`src/rtl/io_pkg.sv`:
```
// Shared definitions for the io blocks: button FSM state encoding and the
// bit layout used when the five button event pulses are bundled into one vector.
package io_pkg;

   typedef enum logic [1:0] {
      ST_IDLE   = 2'd0,
      ST_PRESS1 = 2'd1,
      ST_WAIT2  = 2'd2,
      ST_HOLD   = 2'd3
   } state_t;

   localparam int EV_PRESS   = 0;
   localparam int EV_RELEASE = 1;
   localparam int EV_CLICK   = 2;
   localparam int EV_DOUBLE  = 3;
   localparam int EV_LONG    = 4;
   localparam int EV_WIDTH   = 5;

   typedef logic [EV_WIDTH-1:0] event_vec_t;

   function automatic event_vec_t pack_events(input logic press, input logic rel,
                                              input logic click, input logic dbl,
                                              input logic long_p);
      event_vec_t ev;
      ev             = '0;
      ev[EV_PRESS]   = press;
      ev[EV_RELEASE] = rel;
      ev[EV_CLICK]   = click;
      ev[EV_DOUBLE]  = dbl;
      ev[EV_LONG]    = long_p;
      return ev;
   endfunction

endpackage

```
`src/rtl/button_event_decoder_if.sv`:
```
// Bundle of the debounced level input and the decoded event outputs.
// master drives the level and observes events; slave is the decoder side.
interface button_event_decoder_if;
   logic i_level;
   logic o_held;
   logic o_press;
   logic o_release;
   logic o_click;
   logic o_double_click;
   logic o_long_press;

   modport master (
      output i_level,
      input  o_held, o_press, o_release, o_click, o_double_click, o_long_press
   );

   modport slave (
      input  i_level,
      output o_held, o_press, o_release, o_click, o_double_click, o_long_press
   );
endinterface

```
`src/rtl/button_event_decoder_edge_detector.sv`:
```
// Polarity-normalised level sampler: holds the previous sample and flags
// press (rise) / release (fall) edges of the current sample against it.
module edge_detector #(
   parameter logic p_ACTIVE_LOW = 1'b0
) (
   input  logic i_clk,
   input  logic i_rst_n,
   input  logic i_level,
   output logic o_sample,
   output logic o_held,
   output logic o_rise,
   output logic o_fall
);

   logic prev;

   assign o_sample = i_level ^ p_ACTIVE_LOW;

   // Reset value is "released" so a level already pressed at the first edge counts as a press.
   always_ff @(posedge i_clk or negedge i_rst_n) begin
      if (!i_rst_n) begin
         prev <= 1'b0;
      end else begin
         prev <= o_sample;
      end
   end

   assign o_held = prev;
   assign o_rise = o_sample & ~prev;
   assign o_fall = ~o_sample & prev;

endmodule

```
`src/rtl/button_event_decoder.sv`:
```
// Turns a debounced button level into registered single-cycle press, release,
// click, double-click and long-press pulses using one shared interval counter.
module button_event_decoder
   import io_pkg::*;
#(
   parameter int   p_CNT_WIDTH    = 4,
   parameter int   p_LONG_TICKS   = 8,
   parameter int   p_DOUBLE_TICKS = 6,
   parameter logic p_ACTIVE_LOW   = 1'b0
) (
   input  logic           i_clk,
   input  logic           i_rst_n,
   button_event_decoder_if.slave bus
);

   localparam int CNT_MAX = (2 ** p_CNT_WIDTH) - 1;
   localparam logic [p_CNT_WIDTH-1:0] CNT_ONE  = p_CNT_WIDTH'(1);
   localparam logic [p_CNT_WIDTH-1:0] CNT_TOP  = p_CNT_WIDTH'(CNT_MAX);
   localparam logic [p_CNT_WIDTH:0]   LONG_LIM = (p_CNT_WIDTH + 1)'(p_LONG_TICKS);
   localparam logic [p_CNT_WIDTH:0]   DBL_LIM  = (p_CNT_WIDTH + 1)'(p_DOUBLE_TICKS);

   generate
      if (p_LONG_TICKS < 2 || p_LONG_TICKS > CNT_MAX) begin : g_bad_long
         $error("button_event_decoder: p_LONG_TICKS=%0d outside 2..%0d", p_LONG_TICKS, CNT_MAX);
      end
      if (p_DOUBLE_TICKS != 0 && (p_DOUBLE_TICKS < 2 || p_DOUBLE_TICKS > CNT_MAX)) begin : g_bad_dbl
         $error("button_event_decoder: p_DOUBLE_TICKS=%0d must be 0 or 2..%0d", p_DOUBLE_TICKS, CNT_MAX);
      end
   endgenerate

   logic sample, held, rise, fall;

   edge_detector #(
      .p_ACTIVE_LOW (p_ACTIVE_LOW)
   ) u_edge (
      .i_clk    (i_clk),
      .i_rst_n  (i_rst_n),
      .i_level  (bus.i_level),
      .o_sample (sample),
      .o_held   (held),
      .o_rise   (rise),
      .o_fall   (fall)
   );

   state_t                 state, state_nxt;
   logic [p_CNT_WIDTH-1:0] cnt, cnt_nxt, cnt_bump;
   logic [p_CNT_WIDTH:0]   cnt_inc;
   logic                   click_nxt, dbl_nxt, long_nxt;
   logic                   press_q, release_q, click_q, dbl_q, long_q;

   // One extra bit so the threshold compare cannot alias when cnt sits at its maximum.
   assign cnt_inc  = {1'b0, cnt} + (p_CNT_WIDTH + 1)'(1);
   assign cnt_bump = (cnt == CNT_TOP) ? cnt : cnt_inc[p_CNT_WIDTH-1:0];

   always_comb begin
      state_nxt = state;
      cnt_nxt   = cnt;
      click_nxt = 1'b0;
      dbl_nxt   = 1'b0;
      long_nxt  = 1'b0;
      case (state)
         ST_IDLE: begin
            if (rise) begin
               state_nxt = ST_PRESS1;
               cnt_nxt   = CNT_ONE;
            end
         end
         ST_PRESS1: begin
            if (sample) begin
               if (cnt_inc == LONG_LIM) begin
                  state_nxt = ST_HOLD;
                  cnt_nxt   = '0;
                  long_nxt  = 1'b1;
               end else begin
                  cnt_nxt = cnt_bump;
               end
            end else if (p_DOUBLE_TICKS == 0) begin
               state_nxt = ST_IDLE;
               cnt_nxt   = '0;
               click_nxt = 1'b1;
            end else begin
               state_nxt = ST_WAIT2;
               cnt_nxt   = CNT_ONE;
            end
         end
         ST_WAIT2: begin
            // A press on what would be the closing sample still wins as a double-click.
            if (sample) begin
               state_nxt = ST_HOLD;
               cnt_nxt   = '0;
               dbl_nxt   = 1'b1;
            end else if (cnt_inc == DBL_LIM) begin
               state_nxt = ST_IDLE;
               cnt_nxt   = '0;
               click_nxt = 1'b1;
            end else begin
               cnt_nxt = cnt_bump;
            end
         end
         ST_HOLD: begin
            if (fall) begin
               state_nxt = ST_IDLE;
               cnt_nxt   = '0;
            end
         end
         default: begin
            state_nxt = ST_IDLE;
            cnt_nxt   = '0;
         end
      endcase
   end

   always_ff @(posedge i_clk or negedge i_rst_n) begin
      if (!i_rst_n) begin
         state     <= ST_IDLE;
         cnt       <= '0;
         press_q   <= 1'b0;
         release_q <= 1'b0;
         click_q   <= 1'b0;
         dbl_q     <= 1'b0;
         long_q    <= 1'b0;
      end else begin
         state     <= state_nxt;
         cnt       <= cnt_nxt;
         press_q   <= rise;
         release_q <= fall;
         click_q   <= click_nxt;
         dbl_q     <= dbl_nxt;
         long_q    <= long_nxt;
      end
   end

   assign bus.o_held         = held;
   assign bus.o_press        = press_q;
   assign bus.o_release      = release_q;
   assign bus.o_click        = click_q;
   assign bus.o_double_click = dbl_q;
   assign bus.o_long_press   = long_q;

endmodule

```
`src/flat_wrapper.sv`:
```
// flat-port wrapper written by rule: the top's interface ports become plain ports
module button_event_decoder_flat import io_pkg::*;
#(
   parameter int   p_CNT_WIDTH    = 4,
   parameter int   p_LONG_TICKS   = 8,
   parameter int   p_DOUBLE_TICKS = 6,
   parameter logic p_ACTIVE_LOW   = 1'b0
)
  (i_clk, i_rst_n, bus_i_level, bus_o_held, bus_o_press, bus_o_release, bus_o_click, bus_o_double_click, bus_o_long_press);
  button_event_decoder_if bus_i ();
  input  logic i_clk;
  input  logic i_rst_n;
  input wire logic [$bits(bus_i.i_level)-1:0] bus_i_level;
  output wire logic [$bits(bus_i.o_held)-1:0] bus_o_held;
  output wire logic [$bits(bus_i.o_press)-1:0] bus_o_press;
  output wire logic [$bits(bus_i.o_release)-1:0] bus_o_release;
  output wire logic [$bits(bus_i.o_click)-1:0] bus_o_click;
  output wire logic [$bits(bus_i.o_double_click)-1:0] bus_o_double_click;
  output wire logic [$bits(bus_i.o_long_press)-1:0] bus_o_long_press;
  assign bus_i.i_level = bus_i_level;
  assign bus_o_held = bus_i.o_held;
  assign bus_o_press = bus_i.o_press;
  assign bus_o_release = bus_i.o_release;
  assign bus_o_click = bus_i.o_click;
  assign bus_o_double_click = bus_i.o_double_click;
  assign bus_o_long_press = bus_i.o_long_press;
  button_event_decoder #(.p_CNT_WIDTH(p_CNT_WIDTH), .p_LONG_TICKS(p_LONG_TICKS), .p_DOUBLE_TICKS(p_DOUBLE_TICKS), .p_ACTIVE_LOW(p_ACTIVE_LOW)) u_core (.i_clk(i_clk), .i_rst_n(i_rst_n), .bus(bus_i));
endmodule
```
`config.mk`:
```
export PLATFORM = asap7
export DESIGN_NAME = button_event_decoder_flat
export DESIGN_NICKNAME = d
export VERILOG_FILES = /design/src/rtl/io_pkg.sv /design/src/rtl/button_event_decoder_if.sv /design/src/rtl/button_event_decoder_edge_detector.sv /design/src/rtl/button_event_decoder.sv /design/src/flat_wrapper.sv
export SDC_FILE = /design/constraint.sdc
export NUM_CORES = 1
export LEC_CHECK = 0
export BUFFER_PORTS_ARGS = -buffer_cell BUFx2_ASAP7_75t_R
export CAP_MARGIN = 15
export CORE_MARGIN = 1
export CORE_UTILIZATION = 45
export CORNER = TC
export DETAILED_ROUTE_END_ITERATION = 8
export MAX_ROUTING_LAYER = M5
export PLACE_DENSITY = 0.74
export SLEW_MARGIN = 20
export SYNTH_ARGS = -nofsm -noshare
export SYNTH_HDL_FRONTEND = slang
export SYNTH_SLANG_ARGS = --single-unit
```
`constraint.sdc`:
```
# times in ps, capacitances in fF
create_clock -name i_clk -period 227 [get_ports i_clk]
set_input_delay 22.7 -clock i_clk [delete_from_list [all_inputs] [get_ports i_clk]]
set_output_delay 22.7 -clock i_clk [all_outputs]
set_load 1 [all_outputs]
```
== Word level (Yosys, flattened, before mapping) ==
Cells that the tools add are included.

* Register bits after elaboration: 12
* Bits of input ports: 3
* Output and inout bits: 6
* Logic and storage cells: 49

* Add/sub/neg operators: 1
* Equality and inequality tests: 10
* Mux-type cells: 23
* Bitwise gates (word level): 4
* Reduce and logical (&&, ||, !) cells: 3

{| class="wikitable"
|+ Operators with widths
! operator !! number
|-
| two-way mux 4 bit || 7
|-
| case mux 4 bit (4 select lines) || 1
|-
| two-way mux 2 bit || 6
|-
| two-way mux 1 bit || 8
|-
| case mux 2 bit (4 select lines) || 1
|-
| inequality test 3 x 2 -> 1 bit, second input constant || 2
|-
| adder 4 x 1 -> 5 bit, second input constant || 1
|-
| == test 5 x 3 -> 1 bit, second input constant || 1
|-
| == test 5 x 4 -> 1 bit, second input constant || 1
|-
| == test 2 bit, second input constant || 2
|-
| == test 4 bit, second input constant || 1
|-
| inequality test 2 x 1 -> 1 bit, second input constant || 2
|-
| AND reduction 4 bit || 1
|-
| AND 1 bit || 2
|-
| == test 2 x 1 -> 1 bit, second input constant || 1
|-
| logical NOT 2 bit || 1
|-
| inverter 1 bit || 2
|-
| AND reduction 2 bit || 1
|}

== Logic depth before layout (Yosys ltp) ==
Gate-level depths: netlist of run 1.

* Depth in word-level cells: 5
* Gate-level depth with buffers: 6
* Mapped depth without buffers: 5

== Hierarchy ==
A second synthesis of run 1 with hierarchy kept.

* Cell total of the unflattened synthesis: 69
* Area total of the unflattened synthesis: 9.492 sq um

{| class="wikitable"
|+ Modules (own cells, without submodules)
! module !! times used !! cells each !! area each (sq um) !! seq. area each (sq um)
|-
| button_event_decoder || 1 || 63 || 8.719 || 4.170
|-
| edge_detector || 1 || 6 || 0.773 || 0.379
|}

== Worst setup path after synthesis of run 1 ==
OpenSTA, ideal clock, no wires.

* Path kind: reg-to-reg
* Start: register u_core.state[0]
* End: register u_core.state[1]
* Setup time: 18.8 ps
* Arrival time: 214.0 ps
* Required time: 208.2 ps
* Setup slack: -5.9 ps
* Cell stages (with the launch flop): 6
* Buffers on the path: 0
* Period minus slack after synthesis: 232.9 ps
* Cells stage by stage: DFFASRHQNx1 AND2x4 AO22x2 AO221x1 NAND2x1 OA21x2

* Cells in the longest elaborated chain, start to end: 3
* Elaborated cells on any way between the ends: 10
* Classes of those cells: eq/ne (7); mux (1); reduce/logical (2)

{| class="wikitable"
|+ Ends and longest elaborated chain
! item !! line !! text
|-
| start: declaration || button_event_decoder.sv:45 || <nowiki>state_t state, state_nxt;</nowiki>
|-
| start signal: assignment || button_event_decoder.sv:123 || <nowiki>state <= state_nxt;</nowiki>
|-
| == test 2 x 1 -> 1 bit, or another cell as far along || button_event_decoder.sv:61 || <nowiki>case (state)</nowiki>
|-
| inequality test 3 x 2 -> 1 bit (no line) or inequality test 2 x 1 -> 1 bit (tied branches) || -- ||
|-
| AND reduction 4 bit (no line) || -- ||
|}

Several ways; a longest one is shown, not always the timed one.
A chain may end at the register's enable or synchronous reset.

== Worst setup path after layout of run 1 ==
Ends and elaborated chain as after synthesis.

==> flow_summary.json, run 1 <==
{
  "status": "finished, violations left",
  "violations": "negative setup slack",
  "ant_nets": 0,
  "cts-resized-gates": 0,
  "hold_path_class": "input port to flip-flop",
  "switching_power_mw": 0.0945,
  "track_usage": 0.0631,
  "finalNonFillerCells": 134,
  "ys_seq_elements": 12,
  "slowest_stage": "DFFASRHQNx1",
  "comb_power_share": 0.576,
  "drv_cap": 0,
  "synth_area_leaders": "DFFASRHQNx1 51%, INVx1 7.3%, AO21x1 5.9%",
  "max-slew-margin-rel": 0.835,
  "drc": 0,
  "die_h_um": 6.46,
  "worstPathArrival_ps": 253,
  "total_power_mw": 0.261,
  "n_fill_cell": 98,
  "wl_m3_um": 81,
  "netlist.area_leader.share": 0.507,
  "rsz0062_at_grt": "true",
  "m4_length_um": 10,
  "worst_slack_ps": -2.89,
  "setup_tns_ps": -5.17,
  "overflow": 0,
  "root_buffer": "BUFx2",
  "synth_top_cell_by_area": "DFFASRHQNx1",
  "synth_common_cells": "15 x INVx1, 12 x DFFASRHQNx1, 6 x AO21x1",
  "avgSynthCellArea_sq_um": 0.138,
  "yosysUniqueCellTypes": 22,
  "clk_pin_slew_ps": 21,
  "syn_inst": 65,
  "yosysMostFrequentCell": "INVx1",
  "crit_chain": "INVx1, AND3x1, AO221x1, BUFx3, OA21x2",
  "final_util": 0.652,
  "cts_tree": "built",
  "worstSetupPathType": "flip-flop to flip-flop",
  "die_w_um": 6.46,
  "tightest_slew_ps": 52.7,
  "syn_area_sq_um": 8.97,
  "hold_viol_final": 0,
  "clk_latency_ps": 41,
  "initial_core_util": 0.469,
  "synth_ff_type": "DFFASRHQNx1",
  "drv_slew": 0,
  "switching_share": 0.362,
  "p_leak_nw": 8.23,
  "fin_crit_sh": 1.01,
  "setup_violations": 2,
  "grt_max_degree": 13,
  "row_count": 16,
  "start_kind": "flip-flop",
  "vdd_ir_drop_max_mv": 6.23,
  "diodes": 0,
  "first_pass_iters": 2,
  "syn_to_final_growth_pct": 39.0,
  "crit_required_ps": 250,
  "crit_fanout": 4,
  "yosysWarnings": 1,
  "grt_first_pass_wirelength_um": 253,
  "io_pins": 9,
  "final_nets": 107,
  "layout-drive-gt1-share": 0.363,
  "cts.sinks": 12,
  "m2_length_um": 55,
  "routed_wl_um": 155,
  "cp-end-kind": "flip-flop",
  "wire_per_inst_um": 1.16,
  "yosysSeqAreaShare": 0.507,
  "placed_cells": 125,
  "ctsHtreeMaxLevel": 1,
  "grt_pass1_vias": 598,
  "cts_buffer_depth": 2,
  "design.core.area_sq_um": 19.1,
  "numCtsBuffers": 3,
  "vias": 684,
  "seqPwrFrac": 0.300,
  "power.density_nw_per_um2": 20900,
  "clkPwrFrac": 0.124,
  "crit_path_max_incr_delay_ps": 77,
  "fmax_mhz": 4350,
  "die_area_sq_um": 41.8,
  "port_buffers": 8,
  "vias_per_cell": 5.10,
  "fin_skew_ps": 3.16,
  "hpwlAfterDp_um": 115,
  "place_congestion": 0.530,
  "async_reset_ff_frac": 1.00,
  "drt_iter0_drc": 5,
  "period_needed_ps": 230,
  "p_int_mw": 0.167,
  "top_layer": "M5"
}
==> cell families after synthesis <==
family,Yosys count,synth area share
and+or+nand+nor,19,0.200
buffers and inverters,17,0.0976
other,1,0.00488
DFF,12,0.507
AOI/OAI and AO/OA,16,0.190
==> flip-flops by register name (all words and copies together) (netlist names) <==
signal and cells:
u_core.bus.o_click 1, u_core.cnt 4, u_core.bus.o_release 1, u_core.bus.o_long_press 1
u_core.state 2, u_core.bus.o_double_click 1, u_core.u_edge.o_held 1, u_core.bus.o_press 1
==> power groups by stage <==
| stage | Combinational, mW | Sequential [mW] | Clock [mW] |
|---|---|---|---|
| floorplan | 0.103 | 0.0788 | 0 |
| global placement | 0.137 | 0.0797 | 0 |
| detailed placement | 0.138 | 0.0802 | 0 |
| CTS | 0.146 | 0.0784 | 0.0329 |
| global route | 0.157 | 0.0790 | 0.0354 |
| finish | 0.150 | 0.0783 | 0.0324 |
==> routing by layer <==
metal,vias up,global-route usage
M7,-,-
M5,0,0.0338
M3,40,0.0965
M6,0,-
M4,12,0.0130
M1,276,-
M2,356,0.0954
==> critical path, delay by kind of cell (launching register included) <==
kind,cells,cell delay [ps]
AO/OA/AOI/OAI,2,57
buffers and inverters,2,46
flip-flops,1,77
AND/OR/NAND/NOR,1,31
==> layout by cell type (no fill, tap or decap) <==
cell type and instances:
TIEHIx1 12, AND5x1 1, OA21x2 4, OR3x1 1, AND4x1 1, OAI21x1 1, AO21x1 6, BUFx3 13
AND3x1 4, NAND2x1 5, OR2x2 2, OR4x1 2, DFFASRHQNx1 12, INVx1 15, NOR2x1 2, AO221x1 1
AO32x1 1, AO22x2 1, BUFx6f 1, OA211x2 1, AO22x1 1, BUFx2 14, AND2x4 1
==> path summary, 6_finish.rpt <==
path                                 start                         to  slack [ps]  depth (start not counted)
min in group asynchronous          i_rst_n            u_core.state[0]          12                          3
max in group asynchronous          i_rst_n  u_core.bus.o_double_click         196                          3
hold reg to reg              u_core.cnt[3]    u_core.bus.o_long_press          68                          1
setup / recovery           u_core.state[0]            u_core.state[1]          -3                          5
setup reg to reg           u_core.state[0]            u_core.state[1]          -3                          5
hold / removal                 bus_i_level       u_core.u_edge.o_held           9                          2
==> stage by stage <==
step	hold WS [ps]	worst slack [ps]	instance area, sq um
floorplan	1.54	-4.01	9.45
global placement	27.8	1.28	11.8
detailed placement	28.2	-3.45	11.8
CTS	8.33	-0.360	12.4
global route	7.27	-8.79	12.5
finish	9.11	-2.89	12.5
==> timing repair <==
item / CTS / global route
hold endpoints to repair: 13 / 0
hold buffers: 3 / 0
setup buffers: 2 / 1
pin swaps: 0 / 2
endpoints found under the setup margin: 2 / 3
==> area by class of cell <==
| class | instances | area [sq um] | share of cell area |
|---|---|---|---|
| Multi-Input combinational cell | 35 | 3.50 | 0.281 |
| Sequential cell | 12 | 4.55 | 0.365 |
| Clock buffer | 3 | 0.219 | 0.0175 |
| Timing Repair Buffer | 25 | 2.08 | 0.167 |
| Inverter | 15 | 0.656 | 0.0526 |
| Tap cell | 32 | 0.933 | 0.0749 |
| Tie cell | 12 | 0.525 | 0.0421 |
No activity file was read; power rests on OpenSTA's default activity.
==> inputs of run 2 (changes only) <==
- REMOVE_ABC_BUFFERS: unset -> 1
==> run 2 against run 1 <==
  * Die area is the same
  * Worst hold slack lost 2.2 ps
  * Wire length shrank 2.6%
  * The run still ends with negative setup slack unresolved
  * Fmax shrank 1.4%
  * Worst setup slack lost 3.4 ps
  * First-iteration DRC count grew 120%
  * Power grew 2.3%
  * Design area is the same
  * Combinational power shrank 7%
  * Sequential power grew 2%
  * Flip-flop and latch count is the same
==> flow_summary.json, run 2 (same netlist as run 1, synthesis figures left out) <==
{
  "cts.sinks": 12,
  "crit_required_ps": 251,
  "vias_per_cell": 5.14,
  "top_regs": "u_core.cnt (4), u_core.state (2)",
  "root_buffer": "BUFx2",
  "start_kind": "flip-flop",
  "max-slew-margin-rel": 0.832,
  "row_count": 16,
  "hold_path_class": "input port to flip-flop",
  "cts_tree": "built",
  "total_power_mw": 0.267,
  "rsz0062_at_grt": "true",
  "layout-drive-gt1-share": 0.356,
  "largest_reg_flops": 4,
  "final_common_cell": "INVx1",
  "hpwlAfterDp_um": 119,
  "period_needed_ps": 233,
  "worstPathArrival_ps": 258,
  "hold_ws_ps": 6.88,
  "power.density_nw_per_um2": 21400,
  "drv_slew": 0,
  "worst_slack_ps": -6.26,
  "die_h_um": 6.46,
  "grt_pass1_vias": 649,
  "grt_first_pass_wirelength_um": 263,
  "wl_m3_um": 80,
  "track_usage": 0.0667,
  "crit_fanout": 4,
  "tightest_slew_ps": 53.8,
  "syn_to_final_growth_pct": 39.0,
  "hold_viol_final": 0,
  "m4_length_um": 11,
  "wire_per_inst_um": 1.14,
  "numCtsBuffers": 3,
  "initial_core_util": 0.469,
  "cts-resized-gates": 0,
  "cts_buffer_depth": 2,
  "cp-end-kind": "flip-flop",
  "fin_crit_sh": 1.03,
  "placed_cells": 125,
  "vdd_ir_drop_max_mv": 5.44,
  "worstSetupPathType": "flip-flop to flip-flop",
  "first_pass_iters": 3,
  "clk_latency_ps": 41,
  "drc": 0,
  "drv_cap": 0,
  "place_congestion": 0.508,
  "die_w_um": 6.46,
  "m2_length_um": 50,
  "grt_max_degree": 13,
  "io_pins": 9,
  "status": "finished, violations left",
  "overflow": 0,
  "fin_skew_ps": 2.67,
  "layout_common_cells": "15 x INVx1, 14 x BUFx2, 12 x DFFASRHQNx1, 12 x TIEHIx1, 11 x BUFx3",
  "ant_nets": 0,
  "final_nets": 105,
  "top_register": "u_core.cnt",
  "diodes": 0,
  "setup_violations": 2,
  "design.core.area_sq_um": 19.1,
  "p_leak_nw": 8.20,
  "routed_wl_um": 151,
  "finalNonFillerCells": 133,
  "fmax_mhz": 4290,
  "top_layer": "M5",
  "vias": 683,
  "port_buffers": 8,
  "violations": "negative setup slack",
  "drt_iter0_drc": 11,
  "die_area_sq_um": 41.8,
  "ctsHtreeMaxLevel": 1,
  "clk_pin_slew_ps": 22
}
## run 2: layout make-up
class,count,area [sq um]
Fill cell,103,6.66
Clock buffer,4,0.394
Inverter,15,0.656
Sequential cell,12,4.55
Tie cell,12,0.525
Timing Repair Buffer,23,1.91
Tap cell,32,0.933
Multi-Input combinational cell,35,3.50
## run 2: through the flow
stage,setup slack [ps],util,instance area (sq um),setup TNS [ps]
after CTS,-6.29,0.647,12.4,-10.1
after floorplan,-15.8,-,9.23,-32.0
after detailed placement,-3.71,0.615,11.8,-3.71
after global placement,-1.66,0.615,11.8,-1.66
after global routing,-8.33,0.652,12.5,-15.7
final,-6.26,0.652,12.5,-8.65
## run 2: timing repair
item	4_1_cts	5_1_grt
pin swaps	2	0
setup buffers	0	1
setup endpoints to repair	2	4
hold buffers	3	0
hold endpoints to repair	13	0
## run 2: worst max-delay path: stages (launching register included)
cell and delay, ps:
DFFASRHQNx1 77, AND2x4 30, AO22x2 29, AO221x1 42
NAND2x1 15, OA21x2 22
## run 2: worst paths after layout
path | startpoint | slack (ps) | depth (start not counted) | endpoint
worst max-delay path | u_core.state[0] | -6 | 5 | u_core.state[1]
worst min-delay path | bus_i_level | 7 | 2 | u_core.u_edge.o_held
worst max register to register | u_core.state[0] | -6 | 5 | u_core.state[1]
worst min register to register | u_core.cnt[3] | 67 | 1 | u_core.bus.o_long_press
max in group asynchronous | i_rst_n | 198 | 3 | u_core.cnt[3]
min in group asynchronous | i_rst_n | 10 | 3 | u_core.bus.o_click
## run 2: where the power goes
| part | switching (mW) | internal [mW] | total, mW |
|---|---|---|---|
| Clock | 0.0204 | 0.0282 | 0.0486 |
| Sequential | 0.0139 | 0.0658 | 0.0797 |
| Combinational | 0.0604 | 0.0784 | 0.139 |
| Total | 0.0948 | 0.172 | 0.267 |
## run 2: metal layers
layer	vias up	global-route usage
M7	-	-
M6	0	-
M5	0	0.0379
M4	12	0.0160
M3	26	0.100
M2	372	0.0987
M1	273	-
==> inputs of run 3 (changes only) <==
- CORE_UTILIZATION: 45 -> 49
- GPL_ROUTABILITY_DRIVEN: unset -> 1
- PLACE_DENSITY: 0.74 -> 0.79
- RECOVER_POWER: unset -> 50
==> run 3 against run 2 <==
  * Design area is 0.35% higher
  * The flow still finishes with violations (negative setup slack)
  * Critical endpoint unchanged
  * Critical path type unchanged
  * Die area is 5.7% lower
  * Worst hold slack worse by 2.2 ps
  * Largest cell class unchanged
==> flow_summary.json, run 3 (same netlist as run 1, synthesis figures left out) <==
{
  "io_pins": 9,
  "layout-drive-gt1-share": 0.373,
  "slowest_stage": "DFFASRHQNx1",
  "clk_latency_ps": 42,
  "placed_area_sq_um": 11.9,
  "vdd_ir_drop_max_mv": 5.61,
  "max-slew-margin-rel": 0.817,
  "wire_per_inst_um": 1.19,
  "drc": 0,
  "tightest_slew_ps": 58.4,
  "fin_skew_ps": 3.12,
  "worstPathArrival_ps": 265,
  "power.density_nw_per_um2": 21500,
  "period_needed_ps": 237,
  "first_pass_iters": 3,
  "syn_to_final_growth_pct": 39.5,
  "fin_area_sq_um": 12.5,
  "initial_core_util": 0.526,
  "drv_slew": 0,
  "setup_tns_ps": -14.1,
  "crit_chain": "AND2x4, AO22x2, AO221x1, NAND2x1, OA21x2",
  "postCtsSetupRepairBufs": 0,
  "track_usage": 0.0694,
  "clkPwrFrac": 0.187,
  "status": "finished, violations left",
  "die_h_um": 6.28,
  "row_count": 15,
  "dp_slack_ps": -6.58,
  "port_buffers": 8,
  "m2_length_um": 45,
  "placed_cells": 125,
  "worstSetupPathType": "flip-flop to flip-flop",
  "fmax_mhz": 4220,
  "m4_length_um": 18,
  "cp-end-kind": "flip-flop",
  "hpwlAfterDp_um": 126,
  "drt_iter0_drc": 6,
  "comb_power_share": 0.515,
  "cts_tree": "built",
  "ctsHtreeMaxLevel": 1,
  "crit_required_ps": 255,
  "cts.sinks": 12,
  "clk_pin_slew_ps": 24,
  "layout_common_cells": "14 x INVx1, 14 x BUFx2, 12 x BUFx3, 12 x DFFASRHQNx1, 12 x TIEHIx1",
  "hold_path_class": "input port to flip-flop",
  "overflow": 0,
  "total_power_mw": 0.268,
  "grt_first_pass_wirelength_um": 269,
  "wl_m3_um": 87,
  "rsz0062_at_grt": "true",
  "final_nets": 106,
  "p_leak_nw": 8.39,
  "crit_path_max_incr_delay_ps": 82,
  "routed_wl_um": 157,
  "hold_viol_final": 0,
  "vias_per_cell": 5.26,
  "ant_nets": 0,
  "diodes": 0,
  "grt_pass1_vias": 647,
  "die_area_sq_um": 39.4,
  "start_kind": "flip-flop",
  "design.core.area_sq_um": 17.1,
  "place_congestion": 0.485,
  "root_buffer": "BUFx2",
  "grt_max_degree": 13,
  "largest_reg_flops": 4,
  "finalNonFillerCells": 132,
  "numCtsBuffers": 3,
  "top_register": "u_core.cnt",
  "switching_share": 0.360,
  "seq_area_sq_um": 4.55,
  "p_int_mw": 0.172,
  "switching_power_mw": 0.0966,
  "setup_violations": 2,
  "worst_slack_ps": -10.1,
  "seqPwrFrac": 0.299,
  "cts_buffer_depth": 2,
  "final_util": 0.733,
  "die_w_um": 6.28,
  "crit_fanout": 5,
  "fin_crit_sh": 1.04,
  "vias": 694,
  "top_regs": "u_core.cnt (4), u_core.state (2)",
  "multi_input_area_sq_um": 3.50,
  "n_fill_cell": 95,
  "hold_ws_ps": 4.66,
  "drv_cap": 0,
  "violations": "negative setup slack"
}
run 3: cell count changes in the layout (fill, tap and decap cells not counted):
cell   before  now
INVx1      15   14
BUFx3      11   12
INVx2       0    1
run 3: power groups by stage:
stage,registers [mW],logic [mW],clock network (mW)
4_1_cts,0.0802,0.137,0.0506
2_1_floorplan,0.0887,0.0835,0
6_report,0.0802,0.138,0.0501
3_5_place_dp,0.0818,0.136,0
3_3_place_gp,0.0811,0.134,0
5_1_grt,0.0810,0.144,0.0528
run 3: path summary, 6_finish.rpt:
check | from | to | depth (start not counted) | slack, ps
max in group asynchronous | i_rst_n | u_core.state[1] | 3 | 199
min | bus_i_level | u_core.u_edge.o_held | 2 | 5
max reg2reg | u_core.state[1] | u_core.state[1] | 5 | -10
min in group asynchronous | i_rst_n | u_core.cnt[0] | 3 | 9
min reg2reg | u_core.cnt[3] | u_core.bus.o_long_press | 1 | 69
max | u_core.state[1] | u_core.state[1] | 5 | -10
run 3: final cells by class:
| class | instances | area share |
|---|---|---|
| Multi-Input combinational cell | 35 | 0.280 |
| Sequential cell | 12 | 0.364 |
| Inverter | 15 | 0.0536 |
| Tap cell | 30 | 0.0699 |
| Clock buffer | 4 | 0.0315 |
| Tie cell | 12 | 0.0420 |
| Timing Repair Buffer | 24 | 0.160 |
run 3: repair_timing:
item | CTS | global route
hold endpoints to repair | 13 | 0
hold buffers | 3 | 0
setup endpoints to repair | 3 | 4
gates resized for setup | 1 | 0
pin swaps | 1 | 3
run 3: worst max-delay path: cells and delay by family, from the launching register on:
family / cells / cell delay (ps)
AO/OA/AOI/OAI: 3 / 95
flip-flops: 1 / 82
AND/OR/NAND/NOR: 2 / 45
run 3: layer usage:
layer,GRT usage,up-vias,part of all wire
M2,0.0932,370,0.29
M4,0.0237,11,0.11
M3,0.117,38,0.55
M7,-,-,0
M5,0.0253,0,0.038
M6,-,0,0
M1,-,275,-
